The PDK used here is ASAP7 with modified .lib files: the timing, capacitance and power values were changed, while the .lef, .gds and wire RC files are unchanged. All results below are for the modified .lib, and differ from what the original PDK gives.

<file path="src/rtl/avalon_mem_master.sv">
// avalon_mem_master: turns one CPU load/store request into a single Avalon-MM
// read or write. It holds the command across waitrequest stalls, builds
// byteenable and lane-replicated writedata, and returns extended load data.
// Ports:
//   clk, reset                        clock, async active-high reset
//   req_valid/req_ready               CPU request handshake (ready only in IDLE)
//   req_write/req_size/req_signed     operation, 00 byte 01 half 10 word, sign-extend loads
//   req_addr/req_wdata                byte address, right-aligned store data
//   resp_valid/resp_rdata/resp_error  one-cycle completion with load data / error
//   address/read/write/writedata/byteenable/waitrequest/readdata  Avalon-MM master
module avalon_mem_master #(
  parameter int unsigned WAIT_LIMIT = 0
) (
  input  logic        clk,
  input  logic        reset,
  input  logic        req_valid,
  output logic        req_ready,
  input  logic        req_write,
  input  logic [1:0]  req_size,
  input  logic        req_signed,
  input  logic [31:0] req_addr,
  input  logic [31:0] req_wdata,
  output logic        resp_valid,
  output logic [31:0] resp_rdata,
  output logic        resp_error,
  output logic [31:0] address,
  output logic        read,
  output logic        write,
  input  logic        waitrequest,
  output logic [31:0] writedata,
  output logic [3:0]  byteenable,
  input  logic [31:0] readdata
);

  localparam int unsigned CNT_W = (WAIT_LIMIT > 1) ? $clog2(WAIT_LIMIT + 1) : 1;

  typedef enum logic [1:0] {S_IDLE, S_BUS, S_CAPT, S_RESP} state_e;

  state_e             state_q, state_d;
  logic               op_write_q, op_write_d;
  logic [1:0]         size_q, size_d;
  logic               signed_q, signed_d;
  logic [1:0]         lane_q, lane_d;
  logic [CNT_W-1:0]   cnt_q, cnt_d;
  logic               ready_q, ready_d;
  logic               read_q, read_d, write_q, write_d;
  logic [31:0]        address_q, address_d, writedata_q, writedata_d;
  logic [3:0]         byteenable_q, byteenable_d;
  logic               resp_valid_q, resp_valid_d, resp_error_q, resp_error_d;
  logic [31:0]        resp_rdata_q, resp_rdata_d;

  logic               accept_c, misaligned_c, timeout_c;
  logic [3:0]         be_c;
  logic [31:0]        wd_c, load_c;
  logic [7:0]         lane_byte_c;
  logic [15:0]        lane_half_c;

  // Request decode: alignment check, lane enables and replicated store data.
  always_comb begin
    accept_c = req_valid && ready_q;
    unique case (req_size)
      2'b00: begin
        misaligned_c = 1'b0;
        be_c         = 4'b0001 << req_addr[1:0];
        wd_c         = {4{req_wdata[7:0]}};
      end
      2'b01: begin
        misaligned_c = req_addr[0];
        be_c         = req_addr[1] ? 4'b1100 : 4'b0011;
        wd_c         = {2{req_wdata[15:0]}};
      end
      2'b10: begin
        misaligned_c = |req_addr[1:0];
        be_c         = 4'b1111;
        wd_c         = req_wdata;
      end
      default: begin
        misaligned_c = 1'b1;
        be_c         = 4'b0000;
        wd_c         = 32'd0;
      end
    endcase
  end

  // Timeout fires on the stalled edge that brings the count to WAIT_LIMIT.
  always_comb begin
    timeout_c = (WAIT_LIMIT != 0) && waitrequest &&
                (cnt_q == CNT_W'(WAIT_LIMIT - 1));
  end

  // Little-endian lane extraction and sign/zero extension of load data.
  always_comb begin
    unique case (lane_q)
      2'd0:    lane_byte_c = readdata[7:0];
      2'd1:    lane_byte_c = readdata[15:8];
      2'd2:    lane_byte_c = readdata[23:16];
      default: lane_byte_c = readdata[31:24];
    endcase
    lane_half_c = lane_q[1] ? readdata[31:16] : readdata[15:0];
    unique case (size_q)
      2'b00:   load_c = signed_q ? {{24{lane_byte_c[7]}}, lane_byte_c} : {24'd0, lane_byte_c};
      2'b01:   load_c = signed_q ? {{16{lane_half_c[15]}}, lane_half_c} : {16'd0, lane_half_c};
      default: load_c = readdata;
    endcase
  end

  // State register.
  always_ff @(posedge clk or posedge reset) begin
    if (reset) state_q <= S_IDLE;
    else       state_q <= state_d;
  end

  // Next-state logic.
  always_comb begin
    state_d = state_q;
    unique case (state_q)
      S_IDLE: if (accept_c) state_d = misaligned_c ? S_RESP : S_BUS;
      S_BUS: begin
        if (!waitrequest)   state_d = op_write_q ? S_RESP : S_CAPT;
        else if (timeout_c) state_d = S_RESP;
      end
      S_CAPT:  state_d = S_RESP;
      default: state_d = S_IDLE;
    endcase
  end

  // Output / datapath next values; strobes and pulses default low.
  always_comb begin
    op_write_d   = op_write_q;
    size_d       = size_q;
    signed_d     = signed_q;
    lane_d       = lane_q;
    cnt_d        = cnt_q;
    ready_d      = 1'b0;
    read_d       = 1'b0;
    write_d      = 1'b0;
    address_d    = address_q;
    writedata_d  = writedata_q;
    byteenable_d = byteenable_q;
    resp_valid_d = 1'b0;
    resp_error_d = resp_error_q;
    resp_rdata_d = resp_rdata_q;
    unique case (state_q)
      S_IDLE: begin
        ready_d = 1'b1;
        if (accept_c) begin
          op_write_d   = req_write;
          size_d       = req_size;
          signed_d     = req_signed;
          lane_d       = req_addr[1:0];
          cnt_d        = '0;
          ready_d      = 1'b0;
          resp_rdata_d = 32'd0;
          resp_error_d = misaligned_c;
          if (misaligned_c) begin
            resp_valid_d = 1'b1;
          end else begin
            read_d       = !req_write;
            write_d      = req_write;
            address_d    = {req_addr[31:2], 2'b00};
            writedata_d  = wd_c;
            byteenable_d = be_c;
          end
        end
      end
      S_BUS: begin
        if (!waitrequest) begin
          resp_valid_d = op_write_q;
        end else if (timeout_c) begin
          resp_valid_d = 1'b1;
          resp_error_d = 1'b1;
        end else begin
          read_d  = read_q;
          write_d = write_q;
          cnt_d   = cnt_q + 1'b1;
        end
      end
      S_CAPT: begin
        resp_rdata_d = load_c;
        resp_valid_d = 1'b1;
      end
      default: ready_d = 1'b1;
    endcase
  end

  // Datapath and output registers.
  always_ff @(posedge clk or posedge reset) begin
    if (reset) begin
      op_write_q   <= 1'b0;
      size_q       <= 2'b00;
      signed_q     <= 1'b0;
      lane_q       <= 2'b00;
      cnt_q        <= '0;
      ready_q      <= 1'b1;
      read_q       <= 1'b0;
      write_q      <= 1'b0;
      address_q    <= 32'd0;
      writedata_q  <= 32'd0;
      byteenable_q <= 4'd0;
      resp_valid_q <= 1'b0;
      resp_error_q <= 1'b0;
      resp_rdata_q <= 32'd0;
    end else begin
      op_write_q   <= op_write_d;
      size_q       <= size_d;
      signed_q     <= signed_d;
      lane_q       <= lane_d;
      cnt_q        <= cnt_d;
      ready_q      <= ready_d;
      read_q       <= read_d;
      write_q      <= write_d;
      address_q    <= address_d;
      writedata_q  <= writedata_d;
      byteenable_q <= byteenable_d;
      resp_valid_q <= resp_valid_d;
      resp_error_q <= resp_error_d;
      resp_rdata_q <= resp_rdata_d;
    end
  end

  assign req_ready  = ready_q;
  assign read       = read_q;
  assign write      = write_q;
  assign address    = address_q;
  assign writedata  = writedata_q;
  assign byteenable = byteenable_q;
  assign resp_valid = resp_valid_q;
  assign resp_error = resp_error_q;
  assign resp_rdata = resp_rdata_q;

endmodule

</file>
<file path="config.mk">
export PLATFORM = asap7
export DESIGN_NAME = avalon_mem_master
export DESIGN_NICKNAME = d
export VERILOG_FILES = /design/src/rtl/avalon_mem_master.sv
export SDC_FILE = /design/constraint.sdc
export NUM_CORES = 1
export LEC_CHECK = 0
export ABC_AREA = 1
export BUFFER_PORTS_ARGS = -buffer_cell BUFx2_ASAP7_75t_R
export CAP_MARGIN = 20
export CORE_ASPECT_RATIO = 1.25
export CORE_UTILIZATION = 54
export CORNER = WC
export DETAILED_ROUTE_END_ITERATION = 12
export GPL_TIMING_DRIVEN = 0
export PLACE_DENSITY_LB_ADDON = 0.3
export SKIP_LAST_GASP = 1
export SLEW_MARGIN = 15
export SYNTH_ARGS = -nofsm -noshare
export SYNTH_HDL_FRONTEND = slang
export SYNTH_SLANG_ARGS = --single-unit
export TNS_END_PERCENT = 30
export WC_NLDM_LIB_FILES = /design/modified/asap7sc7p5t_AO_RVT_SS_nldm_211120.lib /design/modified/asap7sc7p5t_INVBUF_RVT_SS_nldm_220122.lib /design/modified/asap7sc7p5t_OA_RVT_SS_nldm_211120.lib /design/modified/asap7sc7p5t_SIMPLE_RVT_SS_nldm_211120.lib /design/modified/asap7sc7p5t_SEQ_RVT_SS_nldm_220123.lib
</file>
<file path="constraint.sdc">
# times in ps, capacitances in fF
create_clock -name clk -period 1094 [get_ports clk]
set_clock_uncertainty 15 [all_clocks]
set_input_delay 109.4 -clock clk [delete_from_list [all_inputs] [get_ports clk]]
set_output_delay 109.4 -clock clk [all_outputs]
set_load 0.5 [all_outputs]
</file>
<file path="asap7_excerpts/config.mk">
# Some lines of asap7/config.mk
# The design's config.mk overrides what is set with ?=.
export DONT_USE_CELLS          = *x1p*_ASAP7* *xp*_ASAP7*
export DONT_USE_CELLS          += SDF* ICG*
export IO_PLACER_H             ?= M4
export IO_PLACER_V             ?= M5
export MIN_ROUTING_LAYER       ?= M2
export MIN_CLK_ROUTING_LAYER   ?= M4
export MAX_ROUTING_LAYER       ?= M7
</file>
<file path="asap7_excerpts/tech.lef">
# Some lines of asap7/lef/asap7_tech_1x_201209.lef
LAYER M2
  TYPE ROUTING ;
  DIRECTION HORIZONTAL ;
  WIDTH 0.018 ;
  PITCH 0.045 0.036 ;
END M2
LAYER M3
  TYPE ROUTING ;
  DIRECTION VERTICAL ;
  PITCH 0.036 ;
  WIDTH 0.018 ;
END M3
LAYER M4
  TYPE ROUTING ;
  DIRECTION HORIZONTAL ;
  PITCH 0.048 ;
  WIDTH 0.024 ;
END M4
LAYER M5
  TYPE ROUTING ;
  DIRECTION VERTICAL ;
  PITCH 0.048 ;
  WIDTH 0.024 ;
END M5
LAYER M6
  TYPE ROUTING ;
  DIRECTION HORIZONTAL ;
  PITCH 0.064 ;
  WIDTH 0.032 ;
END M6
LAYER M7
  TYPE ROUTING ;
  DIRECTION VERTICAL ;
  PITCH 0.064 ;
  WIDTH 0.032 ;
  TYPE ROUTING ;
  DIRECTION VERTICAL ;
END M7
# Some lines of asap7/lef/asap7sc7p5t_28_R_1x_220121a.lef
SITE asap7sc7p5t
  CLASS CORE ;
  SIZE 0.054 BY 0.270 ;
END asap7sc7p5t
</file>
<file path="asap7_excerpts/setRC.tcl">
# Some lines of asap7/setRC.tcl
# kohm/um and fF/um, for estimates until the routed wires are extracted.
set_layer_rc -layer M2 -resistance 4.62311E-02 -capacitance 1.84542E-01
set_layer_rc -layer M3 -resistance 3.63251E-02 -capacitance 1.53955E-01
set_layer_rc -layer M4 -resistance 2.03083E-02 -capacitance 1.89434E-01
set_layer_rc -layer M5 -resistance 1.93005E-02 -capacitance 1.71593E-01
set_layer_rc -layer M6 -resistance 1.18619E-02 -capacitance 1.76146E-01
set_layer_rc -layer M7 -resistance 1.25311E-02 -capacitance 1.47030E-01
set_wire_rc -signal -resistance 3.23151E-02 -capacitance 1.73323E-01
set_wire_rc -clock -resistance 5.13971E-02 -capacitance 1.44549E-01
</file>
<file path="asap7_excerpts/modified/cells.lib">
/* Modified .lib (not the original ASAP7 values) */
/* Excerpt of the modified library that the flow read. Cells: for some kinds of gate, the type with
   the most instances after synthesis of the first run. It also covers part of the worst setup path
   after synthesis of the first run. Delay tables are given for some arcs of that path, cut to the
   rows and columns near its slews and loads. Further tables are examples, with their first few
   index points only. All files have the units and conditions of the first. Everything else is left
   out. */
/* /design/modified/asap7sc7p5t_AO_RVT_SS_nldm_211120.lib (modified) */
library (asap7sc7p5t_AO_RVT_SS_nldm_211120) {
  delay_model : table_lookup;
  capacitive_load_unit (1,ff);
  leakage_power_unit : "1pW";
  time_unit : "1ps";
  voltage_unit : "1V";
  nom_voltage : 0.63;
  lu_table_template (delay_template_7x7_x1) {
    variable_1 : input_net_transition;
    variable_2 : total_output_net_capacitance;
  }
  cell (AO21x1_ASAP7_75t_R) {
    area : 0.08748;
    leakage_power () {
      value : 1898.73;
    }
    pin (Y) {
      direction : output;
      function : "(A1 * A2) + (B)";
      timing () {
        related_pin : "A1";
        timing_sense : positive_unate;
        timing_type : combinational;
        cell_rise (delay_template_7x7_x1) {
          index_1 ("5, 10");
          index_2 ("0.72, 1.44");
          values ( \
            "33.3613, 40.4604", \
            "35.0686, 42.1718" \
          );
        }
      }
    }
    pin (A1) {
      direction : input;
      capacitance : 0.478491;
      rise_capacitance : 0.478491;
      fall_capacitance : 0.471566;
    }
    pin (A2) {
      direction : input;
      capacitance : 0.491274;
      rise_capacitance : 0.491053;
      fall_capacitance : 0.491274;
    }
    pin (B) {
      direction : input;
      capacitance : 0.492101;
      rise_capacitance : 0.488567;
      fall_capacitance : 0.492101;
    }
  }
}
/* /design/modified/asap7sc7p5t_INVBUF_RVT_SS_nldm_220122.lib (modified) */
library (asap7sc7p5t_INVBUF_RVT_SS_nldm_211120) {
  lu_table_template (delay_template_7x7_x1) {
    variable_1 : input_net_transition;
    variable_2 : total_output_net_capacitance;
  }
  power_lut_template (power_template_7x7_x1) {
    variable_1 : input_transition_time;
    variable_2 : total_output_net_capacitance;
  }
  cell (BUFx2_ASAP7_75t_R) {
    area : 0.0729;
    leakage_power () {
      value : 1565.3;
    }
    pin (Y) {
      direction : output;
      function : "A";
    }
    pin (A) {
      direction : input;
      capacitance : 0.501435;
      rise_capacitance : 0.501435;
      fall_capacitance : 0.501311;
    }
  }
  cell (BUFx6f_ASAP7_75t_R) {
    area : 0.1458;
    pin (Y) {
      direction : output;
      function : "A";
      timing () {
        related_pin : "A";
        timing_sense : positive_unate;
        timing_type : combinational;
        cell_rise (delay_template_7x7_x1) {
          index_1 ("40, 80, 160");
          index_2 ("11.52, 23.04");
          values ( \
            "45.3298, 58.6586", \
            "55.3829, 68.7639", \
            "69.6799, 83.1033" \
          );
        }
      }
    }
    pin (A) {
      direction : input;
      capacitance : 1.10805;
      rise_capacitance : 1.10805;
      fall_capacitance : 1.10684;
    }
  }
  cell (INVx1_ASAP7_75t_R) {
    area : 0.04374;
    leakage_power () {
      value : 473.796;
    }
    pin (Y) {
      direction : output;
      function : "!A";
      internal_power () {
        related_pin : "A";
        rise_power (power_template_7x7_x1) {
          index_1 ("5, 10");
          index_2 ("0.72, 1.44");
          values ( \
            "0.0987548, 0.100279", \
            "0.0959317, 0.0981047" \
          );
        }
      }
    }
    pin (A) {
      direction : input;
      capacitance : 0.549828;
      rise_capacitance : 0.549828;
      fall_capacitance : 0.549206;
    }
  }
  cell (INVx4_ASAP7_75t_R) {
    area : 0.08748;
    pin (Y) {
      direction : output;
      function : "!A";
      timing () {
        related_pin : "A";
        timing_sense : negative_unate;
        timing_type : combinational;
        cell_rise (delay_template_7x7_x1) {
          index_1 ("40, 80, 160");
          index_2 ("5.76, 11.52, 23.04");
          values ( \
            "27.8826, 38.8614, 58.6586", \
            "37.4024, 52.6779, 75.024", \
            "49.4676, 70.8372, 102.195" \
          );
        }
      }
    }
    pin (A) {
      direction : input;
      capacitance : 2.06239;
      rise_capacitance : 2.06239;
      fall_capacitance : 2.06058;
    }
  }
}
/* /design/modified/asap7sc7p5t_OA_RVT_SS_nldm_211120.lib (modified) */
library (asap7sc7p5t_OA_RVT_SS_nldm_211120) {
  lu_table_template (delay_template_7x7_x1) {
    variable_1 : input_net_transition;
    variable_2 : total_output_net_capacitance;
  }
  cell (OA21x2_ASAP7_75t_R) {
    area : 0.10206;
    leakage_power () {
      value : 2320.98;
    }
    pin (Y) {
      direction : output;
      function : "(A1 * B) + (A2 * B)";
      timing () {
        related_pin : "A1";
        timing_sense : positive_unate;
        timing_type : combinational;
        cell_rise (delay_template_7x7_x1) {
          index_1 ("5, 10");
          index_2 ("1.44, 2.88");
          values ( \
            "45.8999, 54.7192", \
            "48.2272, 57.0587" \
          );
        }
      }
    }
    pin (A1) {
      direction : input;
      capacitance : 0.569436;
      rise_capacitance : 0.564247;
      fall_capacitance : 0.569436;
    }
    pin (A2) {
      direction : input;
      capacitance : 0.602646;
      rise_capacitance : 0.602646;
      fall_capacitance : 0.601781;
    }
    pin (B) {
      direction : input;
      capacitance : 0.590085;
      rise_capacitance : 0.590085;
      fall_capacitance : 0.583357;
    }
  }
}
/* /design/modified/asap7sc7p5t_SIMPLE_RVT_SS_nldm_211120.lib (modified) */
library (asap7sc7p5t_SIMPLE_RVT_SS_nldm_211120) {
  lu_table_template (delay_template_7x7_x1) {
    variable_1 : input_net_transition;
    variable_2 : total_output_net_capacitance;
  }
  power_lut_template (power_template_7x7_x1) {
    variable_1 : input_transition_time;
    variable_2 : total_output_net_capacitance;
  }
  cell (AND2x2_ASAP7_75t_R) {
    area : 0.08748;
    leakage_power () {
      value : 1468;
    }
    pin (Y) {
      direction : output;
      function : "(A * B)";
      timing () {
        related_pin : "A";
        timing_sense : positive_unate;
        timing_type : combinational;
        cell_rise (delay_template_7x7_x1) {
          index_1 ("5, 10, 20");
          index_2 ("1.44, 2.88, 5.76");
          values ( \
            "32.8647, 39.4544, 51.0609", \
            "34.5208, 41.1073, 52.7219", \
            "37.5632, 44.1292, 55.7402" \
          );
        }
      }
    }
    pin (A) {
      direction : input;
      capacitance : 0.393796;
      rise_capacitance : 0.393796;
      fall_capacitance : 0.384696;
    }
    pin (B) {
      direction : input;
      capacitance : 0.431541;
      rise_capacitance : 0.431101;
      fall_capacitance : 0.431541;
    }
  }
  cell (MAJx2_ASAP7_75t_R) {
    area : 0.13122;
    leakage_power () {
      value : 2583.02;
    }
    pin (Y) {
      direction : output;
      function : "(A * B) + (A * C) + (B * C)";
      timing () {
        related_pin : "A";
        timing_sense : positive_unate;
        timing_type : combinational;
        cell_rise (delay_template_7x7_x1) {
          index_1 ("5, 10, 20");
          index_2 ("1.44, 2.88");
          values ( \
            "26.3193, 31.2076", \
            "27.5854, 32.4601", \
            "30.239, 35.1029" \
          );
        }
      }
    }
    pin (A) {
      direction : input;
      capacitance : 0.550321;
      rise_capacitance : 0.550038;
      fall_capacitance : 0.550321;
    }
    pin (B) {
      direction : input;
      capacitance : 1.03577;
      rise_capacitance : 1.02745;
      fall_capacitance : 1.03577;
    }
    pin (C) {
      direction : input;
      capacitance : 0.873795;
      rise_capacitance : 0.873795;
      fall_capacitance : 0.872105;
    }
  }
  cell (NAND2x1_ASAP7_75t_R) {
    area : 0.08748;
    leakage_power () {
      value : 560.945;
    }
    pin (Y) {
      direction : output;
      function : "(!A) + (!B)";
      timing () {
        related_pin : "B";
        timing_sense : negative_unate;
        timing_type : combinational;
        cell_rise (delay_template_7x7_x1) {
          index_1 ("10, 20, 40, 80");
          index_2 ("0.72, 1.44");
          values ( \
            "13.4027, 18.1568", \
            "16.8461, 21.4269", \
            "22.1813, 28.2122", \
            "29.5422, 37.7397" \
          );
        }
      }
      internal_power () {
        related_pin : "B";
        rise_power (power_template_7x7_x1) {
          index_1 ("5, 10, 20");
          index_2 ("0.72, 1.44, 2.88");
          values ( \
            "0.164124, 0.169258, 0.172992", \
            "0.157384, 0.163811, 0.168263", \
            "0.152149, 0.155616, 0.162107" \
          );
        }
      }
    }
    pin (A) {
      direction : input;
      capacitance : 1.02664;
      rise_capacitance : 1.02664;
      fall_capacitance : 0.990586;
    }
    pin (B) {
      direction : input;
      capacitance : 1.02613;
      rise_capacitance : 1.02603;
      fall_capacitance : 1.02613;
    }
  }
  cell (NOR2x1_ASAP7_75t_R) {
    area : 0.08748;
    leakage_power () {
      value : 1393.11;
    }
    pin (Y) {
      direction : output;
      function : "(!A * !B)";
    }
    pin (A) {
      direction : input;
      capacitance : 0.714556;
      rise_capacitance : 0.69395;
      fall_capacitance : 0.714556;
    }
    pin (B) {
      direction : input;
      capacitance : 0.726297;
      rise_capacitance : 0.726297;
      fall_capacitance : 0.724988;
    }
  }
  cell (NOR2x2_ASAP7_75t_R) {
    area : 0.1458;
    pin (Y) {
      direction : output;
      function : "(!A * !B)";
      timing () {
        related_pin : "B";
        timing_sense : negative_unate;
        timing_type : combinational;
        cell_fall (delay_template_7x7_x1) {
          index_1 ("20, 40, 80");
          index_2 ("5.76, 11.52, 23.04");
          values ( \
            "41.6931, 63.9651, 107.772", \
            "53.5357, 75.6503, 119.779", \
            "73.1041, 99.6402, 143.773" \
          );
        }
      }
    }
    pin (A) {
      direction : input;
      capacitance : 1.3757;
      rise_capacitance : 1.33649;
      fall_capacitance : 1.3757;
    }
    pin (B) {
      direction : input;
      capacitance : 1.46469;
      rise_capacitance : 1.46469;
      fall_capacitance : 1.46277;
    }
  }
  cell (OR3x1_ASAP7_75t_R) {
    area : 0.08748;
    leakage_power () {
      value : 1069.55;
    }
    pin (Y) {
      direction : output;
      function : "(A) + (B) + (C)";
      timing () {
        related_pin : "A";
        timing_sense : positive_unate;
        timing_type : combinational;
        cell_rise (delay_template_7x7_x1) {
          index_1 ("5, 10, 20");
          index_2 ("0.72, 1.44");
          values ( \
            "28.1062, 35.2264", \
            "30.6542, 37.8095", \
            "35.7355, 42.8529" \
          );
        }
      }
    }
    pin (A) {
      direction : input;
      capacitance : 0.554671;
      rise_capacitance : 0.554671;
      fall_capacitance : 0.553923;
    }
    pin (B) {
      direction : input;
      capacitance : 0.516012;
      rise_capacitance : 0.509352;
      fall_capacitance : 0.516012;
    }
    pin (C) {
      direction : input;
      capacitance : 0.516538;
      rise_capacitance : 0.507515;
      fall_capacitance : 0.516538;
    }
  }
  cell (TIEHIx1_ASAP7_75t_R) {
    area : 0.04374;
    leakage_power () {
      value : 1.18495;
    }
    pin (H) {
      direction : output;
      function : "1";
    }
  }
  cell (XOR2x2_ASAP7_75t_R) {
    area : 0.16038;
    leakage_power () {
      value : 1909.09;
    }
    pin (Y) {
      direction : output;
      function : "(A * !B) + (!A * B)";
      timing () {
        related_pin : "A";
        timing_sense : positive_unate;
        timing_type : combinational;
        when : "!B";
        cell_rise (delay_template_7x7_x1) {
          index_1 ("5, 10, 20");
          index_2 ("1.44, 2.88, 5.76");
          values ( \
            "45.0313, 53.3546, 67.6956", \
            "47.0169, 55.3224, 69.6533", \
            "50.4374, 58.7427, 73.0505" \
          );
        }
      }
    }
    pin (A) {
      direction : input;
      capacitance : 0.737112;
      rise_capacitance : 0.681651;
      fall_capacitance : 0.737112;
    }
    pin (B) {
      direction : input;
      capacitance : 0.784006;
      rise_capacitance : 0.784006;
      fall_capacitance : 0.777042;
    }
  }
}
/* /design/modified/asap7sc7p5t_SEQ_RVT_SS_nldm_220123.lib (modified) */
library (asap7sc7p5t_SEQ_RVT_SS_nldm_220123) {
  lu_table_template (delay_template_7x7) {
    variable_1 : input_net_transition;
    variable_2 : total_output_net_capacitance;
  }
  power_lut_template (passive_power_template_7x1) {
    variable_1 : input_transition_time;
  }
  cell (DFFASRHQNx1_ASAP7_75t_R) {
    area : 0.37908;
    leakage_power () {
      value : 3043.34;
    }
    pin (QN) {
      direction : output;
      function : "IQN";
      timing () {
        related_pin : "CLK";
        timing_sense : non_unate;
        timing_type : rising_edge;
        cell_fall (delay_template_7x7) {
          index_1 ("5, 10, 20");
          index_2 ("1.44, 2.88, 5.76");
          values ( \
            "104.05, 120.517, 144.355", \
            "106.2, 122.67, 146.492", \
            "110.466, 126.942, 150.774" \
          );
        }
      }
    }
    pin (CLK) {
      direction : input;
      capacitance : 0.425302;
      rise_capacitance : 0.425302;
      fall_capacitance : 0.424728;
      internal_power () {
        when : "(!D * !RESETN * !SETN * !QN)";
        rise_power (passive_power_template_7x1) {
          index_1 ("5, 10, 20");
          values ( \
            "0.186796, 0.185412, 0.183221" \
          );
        }
      }
    }
    pin (D) {
      direction : input;
      capacitance : 0.517255;
      rise_capacitance : 0.517255;
      fall_capacitance : 0.511259;
    }
    pin (RESETN) {
      direction : input;
      capacitance : 0.689944;
      rise_capacitance : 0.689944;
      fall_capacitance : 0.687045;
    }
    pin (SETN) {
      direction : input;
      capacitance : 1.00588;
      rise_capacitance : 1.00588;
      fall_capacitance : 1.00538;
    }
    ff (IQN,IQNN) {
      clear : "!SETN";
      clocked_on : "CLK";
      next_state : "!D";
      preset : "!RESETN";
    }
  }
}
</file>
# results with the modified .lib
Use of the excerpt's cells after synthesis of the first run
{"cell": "NAND2x1", "count": 253, "total_area_um2": 22.132}
{"cell": "INVx1", "count": 156, "total_area_um2": 6.823}
{"cell": "DFFASRHQNx1", "count": 111, "total_area_um2": 42.078}
{"cell": "OA21x2", "count": 51, "total_area_um2": 5.205}
{"cell": "AO21x1", "count": 39, "total_area_um2": 3.412}
{"cell": "BUFx2", "count": 22, "total_area_um2": 1.604}
{"cell": "NOR2x1", "count": 16, "total_area_um2": 1.400}
{"cell": "OR3x1", "count": 16, "total_area_um2": 1.400}
{"cell": "BUFx6f", "count": 7, "total_area_um2": 1.021}
{"cell": "NOR2x2", "count": 3, "total_area_um2": 0.437}
{"cell": "AND2x2", "count": 2, "total_area_um2": 0.175}
{"cell": "XOR2x2", "count": 1, "total_area_um2": 0.160}
{"cell": "MAJx2", "count": 1, "total_area_um2": 0.131}
{"cell": "INVx4", "count": 1, "total_area_um2": 0.087}
{"cell": "TIEHIx1", "count": 1, "total_area_um2": 0.044}
{"cell": "types not in the excerpt (16)", "count": 91, "total_area_um2": 12.903}
{"cell": "all cells", "count": 771, "total_area_um2": 99.013}

Cell delays on the worst setup path before layout of the first run
Ideal clock, no wire load.
{"block": "synth_path_start", "path_kind": "register to register", "launch_clock_arrival_ps": 0.0}
{"cell": "DFFASRHQNx1", "arc": "CLK -> QN", "edge_in_out": "rise -> fall", "in_slew_ps": 0.0, "fanout": 3, "output_load_fF": 4.56, "cell_delay_ps": 132.3}
{"cell": "INVx4", "arc": "A -> Y", "edge_in_out": "fall -> rise", "in_slew_ps": 88.0, "fanout": 8, "output_load_fF": 7.22, "cell_delay_ps": 42.6}
{"cell": "NOR2x2", "arc": "B -> Y", "edge_in_out": "rise -> fall", "in_slew_ps": 52.1, "fanout": 10, "output_load_fF": 11.36, "cell_delay_ps": 82.2}
{"cell": "NAND3x2", "arc": "C -> Y", "edge_in_out": "fall -> rise", "in_slew_ps": 103.2, "fanout": 7, "output_load_fF": 8.85, "cell_delay_ps": 77.7}
{"cell": "BUFx6f", "arc": "A -> Y", "edge_in_out": "rise -> rise", "in_slew_ps": 94.9, "fanout": 10, "output_load_fF": 13.00, "cell_delay_ps": 59.8}
{"cell": "NAND3x1", "arc": "B -> Y", "edge_in_out": "rise -> fall", "in_slew_ps": 40.8, "fanout": 1, "output_load_fF": 1.03, "cell_delay_ps": 20.5}
{"cell": "NAND2x1", "arc": "B -> Y", "edge_in_out": "fall -> rise", "in_slew_ps": 20.6, "fanout": 1, "output_load_fF": 1.03, "cell_delay_ps": 19.0}
{"cell": "NAND2x1", "arc": "B -> Y", "edge_in_out": "rise -> fall", "in_slew_ps": 31.0, "fanout": 1, "output_load_fF": 0.51, "cell_delay_ps": 14.0}
{"block": "synth_capture", "arrival_ps": 448.1, "required_time_ps": 1064.8, "slack_ps": 616.6}

# results with the modified .lib
==> summary.txt, run 1 <==
Pwr
  • Pint: 289 uW
  • Switching Fraction: 0.404
  • Power share of the sequential group: 0.315
  • NetSw: roughly 200 uW
  • Combinational fraction of design power: 0.578
  • P_leak: around 900 nW
  • Power density over cell area: between 3000 and 4000 mW/mm2
  • Clock power frac: 0.107
  • Peak supply drop: about 1400 uV

Clocking
  • TritonCTS clock tree: done
  • Post_cts resized: 0
  • CTS Buffer Depth: 2
  • Clock latency on the worst-skew pair: 105 ps
  • CTS sink cnt: about 110
  • Clk root buf: BUFx4
  • Num CTS Buffers: 9
  • Post-CTS Repair Setup Buffers: 0
  • Worst-path clk slew: 49 ps
  • H-Tree Depth: 3

Finish
  • Layout Area Growth over Synthesis: 26.3%
  • Fillers: about 1000
  • Reg area: 42.1 um2
  • Share of post-route cells with drive strength above 1: 0.303
  • Area of the multi-input gates: roughly 46 um2
  • Antenna Cells: 0
  • Nets: 1208

STA
  • FMAX: 1900 MHz
  • Pins over their slew limit: 0
  • Tcrit/Tclk final: 0.481
  • Fin. Hold Viols: 0
  • Max_slew headroom: 0.461
  • Setup violators final: 0
  • Least-Margin Pin Slew: about 170 ps
  • RSZ-0062 raised after global routing: no
  • Final setup margin: between 500 and 600 ps
  • Crit path time final: 527 ps
  • Setup TNS: 0 ps

Worst setup path
  • Slowest-stage cell, CP: DFFASRHQNx1
  • Buf/Inv on CP: 2
  • Critical Path Most Common Cell: NAND2x1
  • Worst Setup Start Kind: flop
  • Crit path DAT: between 500 and 600 ps
  • Crit-path max cell delay: 148 ps
  • Setup crit end kind: flop
  • Top delay family on crit path: simple AND/OR/NAND/NOR gates
  • Req. time, crit path: 1144 ps
  • Setup CP Type: reg -> reg
  • Worst Path Max Fanout: 10
  • Crit-path cells: NAND2x1 > NOR2x2 > NAND2x2 > BUFx12f > BUFx4f > NAND2x1 > OAI21x1

Floorplanning
  • Core area: 179 um2
  • Initial core utilization: 0.554
  • Die ar.: ~240 um2
  • Site Rows: 55
  • DIE WIDTH: around 14 um
  • Die Ht: ~17 um
  • I/O pin total: around 210

GRT
  • Grt total ovfl: 0
  • First-pass GRT wire length: around 3.4 mm
  • GRT Overall Usage: 0.109
  • Vias in the first global route: between 7000 and 8000
  • Largest net degree at the start of global routing: 33

Worst hold path
  • Worst hold-check path type: in -> async

Placement
  • # port buffers: just over 200
  • Gp weighted congestion: approximately 0.55
  • Post-DP HPWL: ~1.8 mm
  • Dpl ws: approximately 560 ps

Yosys
  • Syn Inst Count: approximately 770
  • Post-synth top flop: DFFASRHQNx1
  • Synth top area share: 0.425
  • Register bit total from synthesis: roughly 110
  • Async SR Flop Fraction: 1.00
  • Seq/Total Area, Yosys: 0.425
  • Largest cells by area after synthesis: DFFASRHQNx1 42%, NAND2x1 22%, INVx1 6.9%, OA21x2 5.3%, NAND3x1 5.2%
  • Synth Warn #: 1
  • Dominant cell type by area after synthesis: DFFASRHQNx1
  • Cell area after synthesis: 99.0 um2
  • Post-Syn Area per Cell: roughly 0.13 um2
  • Synth unique cells: 31

Detailed routing
  • Vias/cell: just under 6
  • M2 Routed Length: a little under 700 um
  • Drt first pass iters: 4
  • Avg WL per Cell: between 1.5 and 2 um
  • DRT antenna net count: 0
  • DRT iter0 DRCs: around 150
  • Routed vias: 7258
  • DRC errors left: 0
  • Drt total wl: between 2 and 2.5 mm
  • WL M3: ~1.1 mm
  • Routed wl M4: between 200 and 300 um

Run
  • Max_cap viols: 0

Outcome
  • Status: finished clean
## area by class of cell
class	count	area share
sequential	111	0.337
buffer	40	0.0335
tie	113	0.0395
multi-input combinational	458	0.365
tap	110	0.0257
clock inverter	4	0.00268
clock buffer	11	0.0100
inverter	160	0.0570
timing repair buffer	211	0.130
## power by group through the flow
stage | clock network (mW) | registers (mW) | logic (mW)
after floorplan | 0 | 0.153 | 0.208
after global placement | 0 | 0.156 | 0.279
after detailed placement | 0 | 0.156 | 0.283
after CTS | 0.0527 | 0.154 | 0.284
after global routing | 0.0549 | 0.156 | 0.297
final | 0.0520 | 0.154 | 0.281
## cell usage after synthesis, types with 3 or more instances
library cell	number
NAND2x1	253
NOR2x1	16
NAND2x2	5
NAND3x1	32
AO21x1	39
AOI21x1	7
INVx1	156
BUFx2	22
INVx2	3
BUFx6f	7
BUFx3	5
AO22x1	9
OR3x1	16
BUFx12f	3
OA21x2	51
DFFASRHQNx1	111
NOR2x2	3
OAI21x1	9
OAI22x1	9
## final timing paths
check	from	end	slack, ps	depth (start not counted)
setup / recovery	state_q[0]$_DFFE_PP0P_	writedata[2]$_DFFE_PP0P_	567	7
hold / removal	reset	resp_rdata[30]$_DFFE_PP0P_	13	3
setup reg to reg	state_q[0]$_DFFE_PP0P_	writedata[2]$_DFFE_PP0P_	567	7
hold reg to reg	read$_DFFE_PP0P_	read$_DFFE_PP0P_	93	1
max in group asynchronous	reset	writedata[22]$_DFFE_PP0P_	868	6
min in group clk	req_signed	signed_q$_DFFE_PP0P_	21	2
## layer usage
metal | part of all wire | vias up | global-route usage
M7 | 0 | - | 0
M6 | 0 | 0 | 0
M5 | 0.060 | 2 | 0.0477
M4 | 0.12 | 121 | 0.0413
M3 | 0.50 | 460 | 0.222
M2 | 0.32 | 3812 | 0.225
M1 | - | 2863 | -
## per-stage QoR
stage | hold WS, ps | total power [mW] | utilization | instance area (um2) | instances
3_5_place_dp | 93.4 | 0.439 | 0.689 | 123 | 1201
5_1_grt | 4.66 | 0.508 | 0.699 | 125 | 1218
6_report | 12.6 | 0.487 | 0.699 | 125 | 1218
2_1_floorplan | 87.1 | 0.361 | - | 104 | 882
4_1_cts | 9.03 | 0.490 | 0.699 | 125 | 1218
3_3_place_gp | 92.2 | 0.435 | 0.682 | 122 | 1197
## what timing repair did
item	in CTS	in global routing
endpoints found under the setup margin	0	0
hold buffers	2	0
endpoints found under the hold margin	9	0
## cells in the final DEF (no fill, tap or decap)
cell,instances
NAND2x1,253
BUFx2,230
INVx1,155
DFFASRHQNx1,111
TIEHIx1,111
OA21x2,51
AO21x1,39
NAND3x1,32
NOR2x1,16
OR3x1,16
BUFx4,10
OAI21x1,9
AO22x1,9
OAI22x1,9
BUFx6f,7
AOI21x1,7
BUFx3,5
NAND2x2,5
BUFx12f,5
INVx2,3
NOR2x2,3
INVx3,3
BUFx16f,3
INVx4,2
AND2x2,2
BUFx4f,2
AOI22x1,2
TIELOx1,2
NAND3x2,1
MAJx2,1
AND2x4,1
XOR2x2,1
AOI211x1,1
INVx6,1
## registers in the layout, summed over array words and instances (netlist names), 2 cells and up
signal	cells
address	30
state_q	2
resp_rdata	32
lane_q	2
writedata	32
size_q	2
byteenable	4
## cells by family (layout without fill, tap and decap cells)
logic type	after synthesis	count (layout)	share of synthesized area
simple gates	329	329	0.322
buf+inv	200	426	0.114
compound gates	127	127	0.136
flops	111	111	0.425
other cells	2	113	0.000884
fa+ha+maj	1	1	0.00133
xor+xnor	1	1	0.00162
## worst reg2reg max path, stage delays in order (launching register included)
cell and delay, ps:
DFFASRHQNx1 148, NAND2x1 53, NOR2x2 64, NAND2x2 56, BUFx12f 51, BUFx4f 51
NAND2x1 26, OAI21x1 22
Note: power is estimated with default switching activity, not from simulation.
==> inputs of run 2 (changes only) <==
clock period = 550 ps   (was 1094 ps; I/O delays follow)
# results with the modified .lib
==> run 2 against run 1 <==
  * Die area did not move
  * Worst setup slack got worse by 550 ps
  * Design area rose by 6.6%
  * Largest cell class unchanged
==> summary.txt, run 2 (synthesized netlist as in run 1, its figures left out) <==
Detailed routing
  • DRT iter0 DRCs: approximately 200
  • Routed vias: 7886
  • Vias/cell: about 5.9
  • Avg WL per Cell: around 1.8 um
  • DRC errors left: 0
  • Drt first pass iters: 4
  • Drt total wl: between 2 and 2.5 mm
  • DRT antenna net count: 0

Worst setup path
  • Top delay family on crit path: simple AND/OR/NAND/NOR gates
  • Req. time, crit path: 603 ps
  • Worst Reg-to-Reg Cells: 7
  • Crit-path max cell delay: 150 ps
  • Worst Setup Start Kind: flop
  • Worst Path Max Fanout: 10
  • Worst reg2reg path startpoint: state_q[0]$_DFFE_PP0P_
  • Crit-path cells: NAND2x1 > NOR2x2 > NAND2x2 > BUFx12f > BUFx4f > NAND2x1 > OAI21x1
  • Setup CP Type: reg -> reg
  • Crit path DAT: about 580 ps
  • Slowest-stage cell, CP: DFFASRHQNx1
  • Setup crit end kind: flop
  • Worst R2R Setup Slack: 21 ps
  • Critical Path Most Common Cell: NAND2x1
  • FF-to-FF End: writedata[0]$_DFFE_PP0P_
  • Buf/Inv on CP: 2

Finish
  • Most common cell after layout, fill and taps aside: BUFx2
  • Fillers: between 900 and 1000
  • Fin cells: ~1300
  • Antenna Cells: 0
  • Share of post-route cells with drive strength above 1: 0.365
  • Commonest non-fill, non-tap cells in the layout: 338 x BUFx2, 253 x NAND2x1, 155 x INVx1, 111 x DFFASRHQNx1, 111 x TIEHIx1
  • Layout Area Growth over Synthesis: 34.6%
  • Nets: 1315

Worst hold path
  • Hold Crit Start: readdata[7]
  • Worst hold-check path type: in -> reg
  • Worst Hold Path EP: resp_rdata[7]$_DFFE_PP0P_
  • Worst hold path cell count: 4

STA
  • Pins over their slew limit: 0
  • Least-Margin Pin Slew: approximately 170 ps
  • Tcrit/Tclk final: 0.962
  • Crit path time final: ~530 ps
  • Setup violators final: 0
  • Minimum hold slack: 2.73 ps
  • RSZ-0062 raised after global routing: no
  • Max_slew headroom: 0.463
  • Fin. Hold Viols: 0
  • FMAX: between 1500 and 2000 MHz

Placement
  • Dpl cells: about 1200
  • Gp weighted congestion: roughly 0.55
  • Post-DP HPWL: ~1.7 mm
  • # port buffers: between 200 and 250

GRT
  • Grt total ovfl: 0
  • Largest net degree at the start of global routing: 40
  • Vias in the first global route: around 7800
  • First-pass GRT wire length: around 3.8 mm
  • GRT Overall Usage: 0.120

Floorplanning
  • Site Rows: 55
  • I/O pin total: roughly 210
  • Die ar.: approximately 240 um2
  • DIE WIDTH: between 10 and 15 um
  • Core area: around 180 um2
  • Die Ht: approximately 17 um
  • Initial core utilization: 0.554

Clocking
  • CTS sink cnt: 111
  • H-Tree Depth: 3
  • Clock latency on the worst-skew pair: 106 ps
  • Post_cts resized: 0
  • Num CTS Buffers: 9
  • Clk root buf: BUFx4
  • CTS Buffer Depth: 2
  • Worst-path clk slew: roughly 54 ps
  • TritonCTS clock tree: done
  • Post-CTS Repair Setup Buffers: 0

Run
  • Max_cap viols: 0

Pwr
  • Peak supply drop: around 2400 uV
  • P_leak: around 980 nW
  • Power density over cell area: roughly 7500 mW/mm2

Outcome
  • Status: finished clean
run 2: changes by cell type in the layout (fill, tap and decap cells not counted):
cell | previous run | this run
BUFx10 | 0 | 1
BUFx12f | 5 | 3
BUFx16f | 3 | 2
BUFx2 | 230 | 338
CKINVDCx5p33 | 0 | 1
CKINVDCx6p67 | 0 | 1
CKINVDCx8 | 0 | 1
INVx3 | 3 | 0
INVx4 | 2 | 1
INVx5 | 0 | 2
INVx6 | 1 | 2
run 2: timing repair:
item / CTS / global route
endpoints found under the setup margin: 0 / 0
endpoints found under the hold margin: 108 / 9
hold buffers: 102 / 9
run 2: stage by stage:
step	util	TNS (ps)	power [mW]	worst slack, ps	area [um2]
floorplan	-	0	0.718	72.6	104
global placement	0.682	-28.9	0.864	-28.9	122
detailed placement	0.686	0	0.871	30.6	123
CTS	0.742	0	0.993	21.0	133
global route	0.745	0	1.03	4.42	133
finish	0.745	0	0.994	20.8	133
run 2: metal layers:
metal | up-vias | wire [um] | track usage
M1 | 3078 | - | -
M2 | 4129 | 714 | 0.238
M3 | 551 | 1260 | 0.265
M4 | 128 | 268 | 0.0394
M5 | 0 | 116 | 0.0411
M6 | 0 | 0 | 0
M7 | - | 0 | 0
run 2: worst max-delay path by stage:
stage / from / end / slack [ps] / cells past startpoint
floorplan: size_q[1]$_DFFE_PP0P_ / resp_rdata[21]$_DFFE_PP0P_ / 73 / 7
global placement: reset / req_ready$_DFF_PP1_ / -29 / 2
detailed placement: state_q[0]$_DFFE_PP0P_ / writedata[0]$_DFFE_PP0P_ / 31 / 7
CTS: state_q[0]$_DFFE_PP0P_ / writedata[0]$_DFFE_PP0P_ / 21 / 7
global route: state_q[0]$_DFFE_PP0P_ / writedata[1]$_DFFE_PP0P_ / 4 / 7
finish: state_q[0]$_DFFE_PP0P_ / writedata[0]$_DFFE_PP0P_ / 21 / 7
run 2: layout make-up:
cell class                 count  area [um2]  share of cell area
sequential                   111        42.1               0.316
buffer                        40        4.18              0.0314
clock buffer                  10        1.12             0.00842
tie                          113        4.94              0.0371
tap                          110        3.21              0.0241
timing repair buffer         318        23.7               0.178
multi-input combinational    458        45.6               0.342
inverter                     160        7.16              0.0537
clock inverter                 6        1.31             0.00985
run 2: worst reg2reg max path, stage by stage, from the launching register on:
cell and delay, ps:
DFFASRHQNx1 150, NAND2x1 52, NOR2x2 63, NAND2x2 59, BUFx12f 51, BUFx4f 51, NAND2x1 28, OAI21x1 22
run 2: where the power goes:
part	switching [mW]	internal [mW]
Sequential	0.0481	0.257
Combinational	0.291	0.284
Clock	0.0680	0.0443
Total	0.407	0.586
==> inputs of run 3 (changes only) <==
ABC_AREA = unset   (was 1)
CORE_UTILIZATION = 53   (was 54)
# results with the modified .lib
==> run 3 against run 2 <==
  * Count of clock-buffer cells in the layout is 3 higher
  * Synthesized cell count decreased by 20%
  * Worst setup slack got worse by 7.1 ps
  * Sequential share of layout area grew 4.9 points
  * Critical path depth is the same
  * Design area down 13%
  * Worst hold slack better by 2.3 ps
  * Non-clock buffer count decreased by 75
  * Maximum frequency fell by 1.3%
==> summary.txt, run 3 <==
STA
  • Pins over their slew limit: 0
  • RSZ-0062 raised after global routing: yes
  • FMAX: roughly 1900 MHz
  • Max_slew headroom: 0.609
  • Crit path time final: about 540 ps
  • Minimum hold slack: 4.99 ps
  • Least-Margin Pin Slew: 125 ps
  • Tcrit/Tclk final: 0.975
  • Fin. Hold Viols: 0
  • Setup violators final: 0
  • Setup TNS: 0 ps

Clocking
  • H-Tree Depth: 3
  • TritonCTS clock tree: done
  • Clk root buf: BUFx4
  • Clock latency on the worst-skew pair: roughly 100 ps
  • Num CTS Buffers: 9
  • Worst-path clk slew: approximately 49 ps
  • CTS sink cnt: between 100 and 150
  • CTS Buffer Depth: 2

GRT
  • M4 Track Usage GR: 0.0418
  • Global Route M2 Usage: 0.238
  • First-pass GRT wire length: about 3.3 mm
  • GRT Overall Usage: 0.119
  • Routing usage on M3: 0.255
  • Busiest grt layer: M3
  • Grt total ovfl: 0
  • Largest net degree at the start of global routing: 46
  • Vias in the first global route: ~6900

Worst setup path
  • Setup crit end kind: flop
  • Setup CP Type: reg -> reg
  • Worst Reg-to-Reg Cells: 7
  • Crit path DAT: 624 ps
  • Worst reg2reg path startpoint: state_q[1]$_DFFE_PP0P_
  • Worst Setup Start Kind: flop
  • Worst R2R Setup Slack: 14 ps
  • Req. time, crit path: roughly 640 ps
  • Worst Setup SP: state_q[1]$_DFFE_PP0P_
  • Worst Path Max Fanout: 7
  • FF-to-FF End: byteenable[0]$_DFFE_PP0P_

Finish
  • Most common cell after layout, fill and taps aside: BUFx2
  • Layout Area Growth over Synthesis: 31.8%
  • Fillers: roughly 880
  • Reg area: 42.1 um2
  • Area of the multi-input gates: 36.5 um2
  • Nets: between 1000 and 1500
  • Share of post-route cells with drive strength above 1: 0.406
  • Commonest non-fill, non-tap cells in the layout: 273 x BUFx2, 121 x INVx1, 111 x DFFASRHQNx1, 111 x TIEHIx1, 61 x OA21x2
  • Fin area: around 120 um2
  • Antenna Cells: 0

Floorplanning
  • DIE WIDTH: about 13 um
  • Core area: roughly 160 um2
  • Die ar.: approximately 220 um2
  • Die Ht: around 16 um
  • Initial core utilization: 0.545
  • Site Rows: 52
  • I/O pin total: around 210

Yosys
  • Largest cells by area after synthesis: DFFASRHQNx1 48%, OA21x2 7.1%, INVx1 6.1%, OAI22x1 5.5%, AO21x1 5.2%
  • Synth Warn #: 1
  • Post-synth top flop: DFFASRHQNx1
  • Async SR Flop Fraction: 1.00
  • Dominant cell type by area after synthesis: DFFASRHQNx1
  • Register bit total from synthesis: around 110
  • Cell area after synthesis: about 90 um2
  • Top post-synthesis cells by count: 122 x INVx1, 111 x DFFASRHQNx1, 61 x OA21x2
  • Syn Inst Count: slightly above 600
  • Seq/Total Area, Yosys: 0.480
  • Synth top area share: 0.480
  • Post-Syn Area per Cell: ~0.14 um2
  • Most frequent cell after synthesis: INVx1
  • Synth unique cells: 31

Detailed routing
  • WL M3: 1.10 mm
  • Drt total wl: between 2 and 2.5 mm
  • Vias/cell: between 6 and 7
  • DRT iter0 DRCs: 215
  • DRT antenna net count: 0
  • DRC errors left: 0
  • Drt first pass iters: 4
  • Avg WL per Cell: approximately 2 um
  • Routed vias: roughly 7200
  • M2 Routed Length: 636 um
  • Routed wl M4: roughly 300 um

Worst hold path
  • Worst hold-check path type: in -> reg
  • Worst Hold Path EP: state_q[0]$_DFFE_PP0P_
  • Hold Crit Start: waitrequest
  • Worst hold path cell count: 4

Pwr
  • Total power: around 960 uW
  • Power density over cell area: slightly above 8000 mW/mm2
  • Peak supply drop: 2420 uV
  • P_leak: around 930 nW

Placement
  • Gp weighted congestion: 0.574
  • # port buffers: 204
  • Post-DP HPWL: 1.71 mm
  • Placed Area: 111 um2

Outcome
  • Status: finished clean

Run
  • Max_cap viols: 0
==> run 3: kinds of logic after synthesis <==
logic type,synth area share
buffers and inverters,0.103
AO/OA/AOI/OAI,0.289
AND/OR/NAND/NOR,0.123
XOR/XNOR,0.00366
flip-flops,0.480
other,0.000999
==> run 3: power breakdown <==
| part | internal (mW) | switching (mW) | leakage [nW] |
|---|---|---|---|
| Sequential | 0.274 | 0.0407 | 199 |
| Combinational | 0.286 | 0.244 | 703 |
| Clock | 0.0527 | 0.0604 | 25.9 |
==> run 3: layout make-up <==
type | instances | area share
buffer | 44 | 0.0312
clock buffer | 13 | 0.0138
clock inverter | 2 | 0.00189
inverter | 123 | 0.0473
multi-input combinational | 340 | 0.316
sequential | 111 | 0.364
tap | 104 | 0.0263
tie | 113 | 0.0428
timing repair buffer | 239 | 0.156
==> run 3: how the worst max path moves through the flow <==
| stage | slack (ps) | endpoint |
|---|---|---|
| after CTS | 2 | byteenable[0]$_DFFE_PP0P_ |
| after global routing | -3 | resp_rdata[1]$_DFFE_PP0P_ |
| after floorplan | -7 | resp_rdata[7]$_DFFE_PP0P_ |
| after global placement | -68 | resp_rdata[7]$_DFFE_PP0P_ |
| final | 14 | byteenable[0]$_DFFE_PP0P_ |
| after detailed placement | -66 | resp_rdata[7]$_DFFE_PP0P_ |
==> run 3: through the flow <==
stage               setup WS [ps]  cells  utilization
floorplan                   -7.20    731            -
global placement            -68.4   1039        0.687
detailed placement          -66.3   1041        0.691
CTS                          1.52   1079        0.713
global route                -3.39   1089        0.718
finish                       13.7   1089        0.718
==> run 3: what timing repair did <==
| action | 4_1_cts | 5_1_grt |
|---|---|---|
| setup endpoints to repair | 12 | 18 |
| hold buffers | 17 | 1 |
| resized for setup | 0 | 3 |
| endpoints found under the hold margin | 59 | 1 |
| pin swaps | 1 | 3 |
| setup buffers | 6 | 9 |
==> run 3: layer usage <==
metal	vias to the layer above	part of all wire
M1	2712	-
M7	-	0
M3	593	0.51
M6	0	0
M5	0	0.054
M2	3816	0.30
M4	120	0.14
==> run 3: critical path: stages, from the launching register on <==
cell and delay, ps:
DFFASRHQNx1 142, NAND2x2 25, OR3x1 93, BUFx3 54
OR2x2 59, AO21x1 50, AO32x1 64, BUFx2 33
